<file path="config.mk">
export PLATFORM = ihp-sg13g2
export DESIGN_NAME = ex_hazard_ctrl
export DESIGN_NICKNAME = d
export VERILOG_FILES = /design/src/rtl/ex_hazard_ctrl.sv
export SDC_FILE = /design/constraint.sdc
export NUM_CORES = 1
export LEC_CHECK = 0
export ABC_CLOCK_PERIOD_IN_PS = 1650
export BUFFER_PORTS_ARGS = -buffer_cell sg13g2_buf_2
export CAP_MARGIN = 20
export CELL_PAD_IN_SITES_DETAIL_PLACEMENT = 1
export CELL_PAD_IN_SITES_GLOBAL_PLACEMENT = 1
export CORE_ASPECT_RATIO = 1.25
export CORE_UTILIZATION = 30
export DETAILED_ROUTE_END_ITERATION = 6
export PLACE_DENSITY = 0.71
export SETUP_SLACK_MARGIN = 0.02
export SLEW_MARGIN = 30
export SYNTH_ARGS = -nofsm -noshare
export SYNTH_HDL_FRONTEND = slang
export SYNTH_SLANG_ARGS = --single-unit
</file>
<file path="constraint.sdc">
create_clock -name clk -period 1.65 [get_ports clk]
set_input_delay 0.165 -clock clk [delete_from_list [all_inputs] [get_ports clk]]
set_output_delay 0.165 -clock clk [all_outputs]
set_load 0.01 [all_outputs]
</file>
<file path="src/rtl/ex_hazard_ctrl.sv">
// EX-stage hazard controller: in-flight write scoreboard, registered operand
// forwarding selects, load-use stall/bubble, redirect flush and perf counters.
module ex_hazard_ctrl #(
    parameter int CNT_W = 16
) (
    input  logic             clk,
    input  logic             rst_n,
    input  logic             id_valid,
    input  logic [4:0]       id_rs1_addr,
    input  logic [4:0]       id_rs2_addr,
    input  logic             id_uses_rs1,
    input  logic             id_uses_rs2,
    input  logic [4:0]       id_wa,
    input  logic             id_regWrite,
    input  logic             id_is_load,
    input  logic [1:0]       br_res,
    output logic             stall_fe,
    output logic             bubble_ex,
    output logic             flush_if_id,
    output logic             flush_id_ex,
    output logic [1:0]       rs1_sel,
    output logic [1:0]       rs2_sel,
    output logic [CNT_W-1:0] stall_cnt,
    output logic [CNT_W-1:0] flush_cnt
);

    typedef enum logic [1:0] {RUN, STALL, FLUSH} state_t;

    typedef struct packed {
        logic       valid;
        logic [4:0] wa;
        logic       reg_write;
        logic       is_load;
    } sb_entry_t;

    localparam logic [1:0] SEL_RF  = 2'd0;
    localparam logic [1:0] SEL_WB  = 2'd1;
    localparam logic [1:0] SEL_MEM = 2'd2;

    state_t    state;
    sb_entry_t ex_q, mem_q, wb_q;

    logic load_use;
    logic redirect;
    logic stall;

    // x0 is hardwired, so a write to it never produces a dependency.
    function automatic logic hits(input sb_entry_t e, input logic [4:0] r);
        return e.valid && e.reg_write && (e.wa == r) && (r != 5'd0);
    endfunction

    // EX entry result appears on mem_wd next cycle, MEM entry result on wb_wd.
    function automatic logic [1:0] fwd_sel(input sb_entry_t ex_e, input sb_entry_t mem_e,
                                           input logic uses, input logic [4:0] r);
        if (!uses)             return SEL_RF;
        else if (hits(ex_e, r))  return SEL_MEM;
        else if (hits(mem_e, r)) return SEL_WB;
        else                   return SEL_RF;
    endfunction

    // NOTE: every signal assigned in always_comb gets a default first, so no latch can be inferred.
    always_comb begin
        load_use = 1'b0;
        redirect = 1'b0;
        stall    = 1'b0;
        if (id_valid && ex_q.is_load)
            load_use = (id_uses_rs1 && hits(ex_q, id_rs1_addr)) ||
                       (id_uses_rs2 && hits(ex_q, id_rs2_addr));
        redirect = (br_res != 2'b00) && ex_q.valid;
        stall    = load_use && !redirect;
    end

    assign stall_fe    = stall;
    assign bubble_ex   = stall;
    assign flush_id_ex = redirect;
    // The extra FLUSH cycle covers the wrong-path fetch already in flight in IMEM.
    assign flush_if_id = redirect || (state == FLUSH);

    // WB entry is tracked for completeness; the write-first RF needs no forward from it.
    logic unused_wb;
    assign unused_wb = ^wb_q;

    // NOTE: sequential state uses non-blocking assignments so every register samples pre-edge values.
    always_ff @(posedge clk or negedge rst_n) begin
        if (!rst_n) begin
            state     <= RUN;
            ex_q      <= '0;
            mem_q     <= '0;
            wb_q      <= '0;
            rs1_sel   <= SEL_RF;
            rs2_sel   <= SEL_RF;
            stall_cnt <= '0;
            flush_cnt <= '0;
        end else begin
            wb_q  <= mem_q;
            mem_q <= ex_q;

            if (stall || redirect) begin
                ex_q    <= '0;
                rs1_sel <= SEL_RF;
                rs2_sel <= SEL_RF;
            end else begin
                ex_q.valid     <= id_valid;
                ex_q.wa        <= id_wa;
                ex_q.reg_write <= id_regWrite;
                ex_q.is_load   <= id_is_load;
                rs1_sel <= id_valid ? fwd_sel(ex_q, mem_q, id_uses_rs1, id_rs1_addr) : SEL_RF;
                rs2_sel <= id_valid ? fwd_sel(ex_q, mem_q, id_uses_rs2, id_rs2_addr) : SEL_RF;
            end

            if (redirect)   state <= FLUSH;
            else if (stall) state <= STALL;
            else            state <= RUN;

            if (stall && (stall_cnt != {CNT_W{1'b1}}))
                stall_cnt <= stall_cnt + CNT_W'(1);
            if (redirect && (flush_cnt != {CNT_W{1'b1}}))
                flush_cnt <= flush_cnt + CNT_W'(1);
        end
    end

endmodule

</file>
==> results.txt, run 1 <==
combinational share of power: 9.1%
DIE AREA: 25200 um^2
CP peak stage delay: 0.22 ns
die height: 173 um
Synth top area share: 56.5%
critical setup path kind: reg2reg
PD cells: 489 nW/um^2
status: finished clean
top cell type by total area after synthesis: dfrbpq_1
post-synth net total: 268
max-fanout violation count: 0
slowest cell on the critical path: dfrbpq_1
hold path depth: 3
Max clock buf depth: 2
I/O pins: 64
Vias per Instance: 5.98
WL final: 9250 um
post-DR wirelength/cell: 27.9 um
Mean Syn Cell Area: 18.8 um^2
largest net degree at the start of global routing: 9
later-pin clock latency in the skew report: 0.24 ns
die width: 146 um
Syn-to-layout area delta: 17.6%
clock share of power: 18.5%
TritonCTS clock tree: done
GRT Residual Overflow: 0
Finished Cell Area: 5400 um^2
DR WL Metal4: 60 um
CP cell instances: xor2_1, nor4_2, a22oi_1, buf_4, buf_1, nor3_1, xnor2_1
worst-path fanout max: 8
Worst VDD drop: 3.12 mV
worst rel slew slack: 87.2%
Final Hold Viols: 0
switching power share of the total: 17.9%
vias in the first global route: 2132
number of synthesized register bits: 53
top post-synthesis cells by area: dfrbpq_1 57%, xor2_1 9.2%, xnor2_1 3.8%
TritonRoute pass-1 iters: 4
core area: 15000 um^2
DRT Metal2 WL: 5160 um
row cnt: 36
drc violations: 0
clk_skew: 0.00645 ns
TritonCTS Buffers: 9
worst path required time: 1.75 ns
Iter 0 DRT Violations: 97
worst hold path class: in2reg
TNS Setup: 0 ns
share of cells above drive strength 1: 24.1%
tap cells: 0
endpoint class of the critical path: flip-flop
Tcrit/Tclk final: 87.1%
Ys Warns: 1
sequential power share: 72.3%
number of H-tree levels: 3
DP Area: 5240 um^2
initial antenna violation count: 0
Syn Std Cell Area: 4590 um^2
R2R Setup Slk: 0.21 ns
post-CTS setup buffers: 0
Yosys cell types: 30
nets@finish: 355
clock slew at reported path FFs: 0.05 ns
Least-Margin Pin Slew: 0.321 ns
Seq/Total Area, Yosys: 56.5%
final setup fails: 0
Critical Path Stages: 7
CP arrival: 1.54 ns
Placer Congestion: 0.498
Root Driver: buf_4
Syn Inst Count: 244
Initial Util: 30.6%
startpoint types: flip-flop
FMAX: 696 MHz
Final min period: 1.44 ns
leakage: 593 nW
Tot Pwr: 2.64 mW
max-cap violations: 0
sw power: 0.474 mW
ant diodes: 0
post-detail-place hpwl: 7370 um
worst reg-to-reg path cell count: 7
hold_ws: 0.0680 ns
PortBufs: 63
crit path buf inv count: 2
routed wl Metal3: 4030 um
Pins Over Slew Limit: 0
GRT Util Overall: 5.15%
wire length of the first global-routing pass: 14600 um
vias: 1986
Int Power: 2.17 mW
CP delay by family, top: simple AND/OR/NAND/NOR gates
Post-DRT Antenna Nets: 0
RSZ-0062 raised after global routing: false
TritonCTS Sinks: 53
==> registers in the layout (all words and copies together), names as in the netlist <==
register	cells
state	2
rs1_sel	2
ex_q	8
flush_cnt	16
rs2_sel	2
stall_cnt	16
mem_q	7
==> power by group through the flow <==
stage,clock network [mW],logic (mW),registers (mW)
floorplan,0,0.101,1.94
global placement,0,0.238,1.93
detailed placement,0,0.245,1.94
CTS,0.517,0.246,1.91
global route,0.558,0.270,1.92
finish,0.490,0.242,1.91
==> what timing repair did <==
item	CTS	global route
resized for setup	1	1
hold buffers	0	0
endpoints found under the setup margin	2	3
==> final timing paths <==
| kind | startpoint | to |
|---|---|---|
| worst max-delay path | ex_q[5] | stall_cnt[9] |
| worst min-delay path | id_wa[1] | ex_q[3] |
| worst max register to register | ex_q[5] | stall_cnt[9] |
| worst min register to register | ex_q[4] | mem_q[4] |
| max in group asynchronous | rst_n | flush_cnt[5] |
| min in group asynchronous | rst_n | ex_q[1] |
==> per-layer routing <==
metal,share of wire [%],GRT usage (%),up-vias
Metal5,0,0,-
Metal4,0.65,0,0
Metal3,44,7.61,11
Metal2,56,13.7,920
Metal1,-,-,1055
==> worst min-delay path, cell delays in order <==
cell    delay, ns
buf_2        0.06
inv_1        0.03
nor2_1       0.03
==> synth_stat cells, drive strengths merged <==
cell	count
a21o	3
a21oi	9
a221oi	2
a22oi	1
and2	2
and4	4
buf	5
dfrbpq	53
inv	20
mux2	2
nand2	16
nand2b	4
nand3	13
nand4	6
nor2	19
nor2b	2
nor3	16
nor4	16
o21ai	4
or2	2
or3	1
or4	3
xnor2	12
xor2	29
==> kinds of logic (layout without fill, tap and decap cells) <==
kind of cell	after synthesis	count (layout)	synth area share, %
muxes	2	2	0.790
xor gates and xnor gates	41	41	13.0
buffers and inverters	25	113	3.75
AOI/OAI and AO/OA	19	19	4.27
DFF	53	53	56.5
and+or+nand+nor	104	104	21.7
==> area by class of cell <==
type | instances | area [um^2]
fillers | 1073 | 9620
flip-flops and latches | 53 | 2600
multi-input cells | 166 | 1840
repair buffers | 81 | 709
clock buffers | 9 | 131
inverters | 20 | 109
clock inverters | 3 | 16.3
==> cell usage in the layout, fill, tap and decap left out, drive strengths merged <==
cell type  instances
inv               23
nand2b             4
nand2             16
nor4              16
or2                2
nand3             13
mux2               2
dfrbpq            53
xor2              29
and2               2
a221oi             2
buf               90
nor2b              2
nor2              19
nor3              16
a22oi              1
a21o               3
a21oi              9
or4                3
o21ai              4
xnor2             12
nand4              6
and4               4
or3                1
==> stage by stage <==
stage	instances	worst slack [ns]	utilization (%)
after global routing	332	0.0533	35.9
after global placement	320	0.199	34.9
final	332	0.213	35.9
after floorplan	244	0.415	-
after CTS	332	0.116	35.9
after detailed placement	320	0.159	34.9
No activity file was read; power rests on OpenSTA's default activity.
==> run 2, diff against run 1 <==
--- a/config.mk
+++ b/config.mk
@@ -10,8 +10,9 @@
 export CAP_MARGIN = 20
 export CELL_PAD_IN_SITES_DETAIL_PLACEMENT = 1
 export CELL_PAD_IN_SITES_GLOBAL_PLACEMENT = 1
-export CORE_ASPECT_RATIO = 1.25
 export CORE_UTILIZATION = 30
+export CTS_BUF_LIST = sg13g2_buf_8
+export CTS_CLUSTER_DIAMETER = 30
 export DETAILED_ROUTE_END_ITERATION = 6
 export PLACE_DENSITY = 0.71
 export SETUP_SLACK_MARGIN = 0.02
==> run 2 against run 1 <==
  * Critical path depth is the same
  * Sequential share of layout area shrank 0.62 points
  * Utilization grew 0.72 points
  * Wire length shrank 3.0%
  * Via count shrank 2.6%
  * Design area grew 1.3%
  * Flip-flop and latch count is the same
  * First-iteration DRC count grew 16%
  * Worst hold slack gained 0.067 ns
  * Clock skew shrank 0.0038 ns
  * Non-clock buffer count shrank 1
==> results.txt, run 2 (same netlist as run 1, synthesis figures left out) <==
post-DR wirelength/cell: 27.1 um (-2.7%)
share of cells above drive strength 1: 24.5% (+0.37 points)
WL final: 8970 um (-3.0%)
worst path required time: 1.70 ns (-0.05 ns)
Syn-to-layout area delta: 19.1%
nets@finish: 354 (-0.28%)
largest net degree at the start of global routing: 9 (unchanged)
Iter 0 DRT Violations: 113 (+16%)
max-cap violations: 0 (unchanged)
DR WL Metal4: 69 um (+15%)
DRT Metal2 WL: 4800 um (-7.1%)
number of H-tree levels: 3 (unchanged)
cell mode on critical path: buf_1
drc violations: 0 (unchanged)
Max clock buf depth: 2 (unchanged)
clock slew at reported path FFs: 0.03 ns (-0.02 ns)
routed wl Metal3: 4100 um (+1.9%)
Worst VDD drop: 5.07 mV (+62%)
max-fanout violation count: 0 (unchanged)
TritonCTS Sinks: 53 (unchanged)
Placer Congestion: 0.502 (+0.70%)
Final Hold Viols: 0 (unchanged)
GRT Util Overall: 5.00% (-0.15 points)
slowest cell on the critical path: nor4_1
later-pin clock latency in the skew report: 0.18 ns (-0.06 ns)
most common cell after layout, fill and taps aside: buf_2
wire length of the first global-routing pass: 14300 um (-1.7%)
tap cells: 0 (unchanged)
Pins Over Slew Limit: 0 (unchanged)
DIE AREA: 25200 um^2 (-0.21%)
CP cell instances: or2_1, a221oi_1, a22oi_1, buf_1, buf_1, nor4_1, xor2_1
CP peak stage delay: 0.22 ns (about the same)
I/O pins: 64 (unchanged)
leakage: 588 nW (-0.82%)
post-detail-place hpwl: 7120 um (-3.3%)
CP arrival: 1.53 ns (about the same)
critical setup path kind: reg2reg
FF+latch area: 2600 um^2 (unchanged)
worst hold path class: in2reg
TNS Setup: 0 ns (unchanged)
die height: 159 um (-8.4%)
Multi-input gate area: 1840 um^2 (unchanged)
Top Registers: flush_cnt (16), stall_cnt (16), ex_q (8)
Vias per Instance: 5.85 (-2.3%)
PortBufs: 63 (unchanged)
endpoint class of the critical path: flip-flop
TritonRoute pass-1 iters: 4 (unchanged)
Tcrit/Tclk final: 89.5% (+2.4 points)
GRT Residual Overflow: 0 (unchanged)
vias in the first global route: 2136 (+0.19%)
core area: 14900 um^2 (-0.68%)
status: finished clean
Post-DRT Antenna Nets: 0 (unchanged)
final setup fails: 0 (unchanged)
worst-path fanout max: 8 (unchanged)
TritonCTS clock tree: done
# fillers: 1051 (-2.1%)
most frequent cells in the layout: 65 x buf_2, 53 x dfrbpq_1, 29 x xor2_1
hold_ws: 0.135 ns (+0.0668 ns)
Hold Buf Count CTS: 0 (unchanged)
initial antenna violation count: 0 (unchanged)
ant diodes: 0 (unchanged)
Finished Cell Area: 5470 um^2 (+1.3%)
Final min period: 1.48 ns (+0.0398 ns)
FMAX: 677 MHz (-2.7%)
startpoint types: flip-flop
highest metal used: Metal4
vias: 1935 (-2.6%)
Least-Margin Pin Slew: 0.278 ns (-0.0429 ns)
die width: 159 um (+9.0%)
row cnt: 32 (-11%)
PD cells: 526 nW/um^2 (+7.5%)
worst rel slew slack: 88.9% (+1.7 points)
Initial Util: 30.8% (+0.21 points)
Root Driver: buf_8
TritonCTS Buffers: 9 (unchanged)
DP Area: 5220 um^2 (-0.35%)
RSZ-0062 raised after global routing: false
clk_skew: 0.00260 ns (-0.00385 ns)
-- run 2: timing repair --
| item | in CTS | in global routing |
|---|---|---|
| setup endpoints to repair | 2 | 7 |
| gates cloned | 0 | 0 |
| gates resized for setup | 0 | 2 |
| setup buffers | 1 | 0 |
-- run 2: routing by layer --
layer | global-route usage (%) | vias up
Metal1 | - | 1055
Metal2 | 12.3 | 867
Metal3 | 8.16 | 13
Metal4 | 0.0892 | 0
Metal5 | 0 | -
-- run 2: worst max-delay path: cells and delay by family (launching register included) --
kind	cells	cell delay (ns)
flip-flops	1	0.21
buffers and inverters	2	0.29
XOR/XNOR	1	0.14
AO/OA/AOI/OAI	2	0.37
AND/OR/NAND/NOR	2	0.35
-- run 2: path summary, 6_finish.rpt --
path / start / end / slack [ns] / depth (start not counted)
max in group asynchronous: rst_n / ex_q[4] / 0.97 / 4
max reg2reg: ex_q[3] / stall_cnt[2] / 0.17 / 7
min: id_wa[1] / ex_q[3] / 0.13 / 3
min reg2reg: ex_q[4] / mem_q[4] / 0.24 / 0
max: ex_q[3] / stall_cnt[2] / 0.17 / 7
min in group asynchronous: rst_n / flush_cnt[8] / 0.19 / 1
-- run 2: area by class of cell --
| class | count | share of cell area [%] |
|---|---|---|
| Clock buffer | 9 | 3.88 |
| Clock inverter | 3 | 0.299 |
| Inverter | 20 | 1.99 |
| Multi-Input combinational cell | 166 | 33.6 |
| Sequential cell | 53 | 47.5 |
| Timing Repair Buffer | 80 | 12.8 |
-- run 2: per-stage QoR --
| stage | power, mW | util, % | setup WS (ns) | instances |
|---|---|---|---|---|
| 2_1_floorplan | 2.04 | - | 0.415 | 244 |
| 4_1_cts | 2.92 | 36.6 | 0.0693 | 331 |
| 5_1_grt | 3.00 | 36.7 | 0.0551 | 331 |
| 3_3_place_gp | 2.17 | 35.0 | 0.183 | 318 |
| 6_report | 2.88 | 36.7 | 0.173 | 331 |
| 3_5_place_dp | 2.18 | 35.0 | 0.157 | 318 |
-- run 2: power by group --
| group | switching (mW) | total, mW | internal, mW |
|---|---|---|---|
| sequential | 0.0665 | 1.92 | 1.85 |
| combinational | 0.123 | 0.242 | 0.119 |
| clock | 0.311 | 0.718 | 0.407 |
| total | 0.500 | 2.88 | 2.38 |
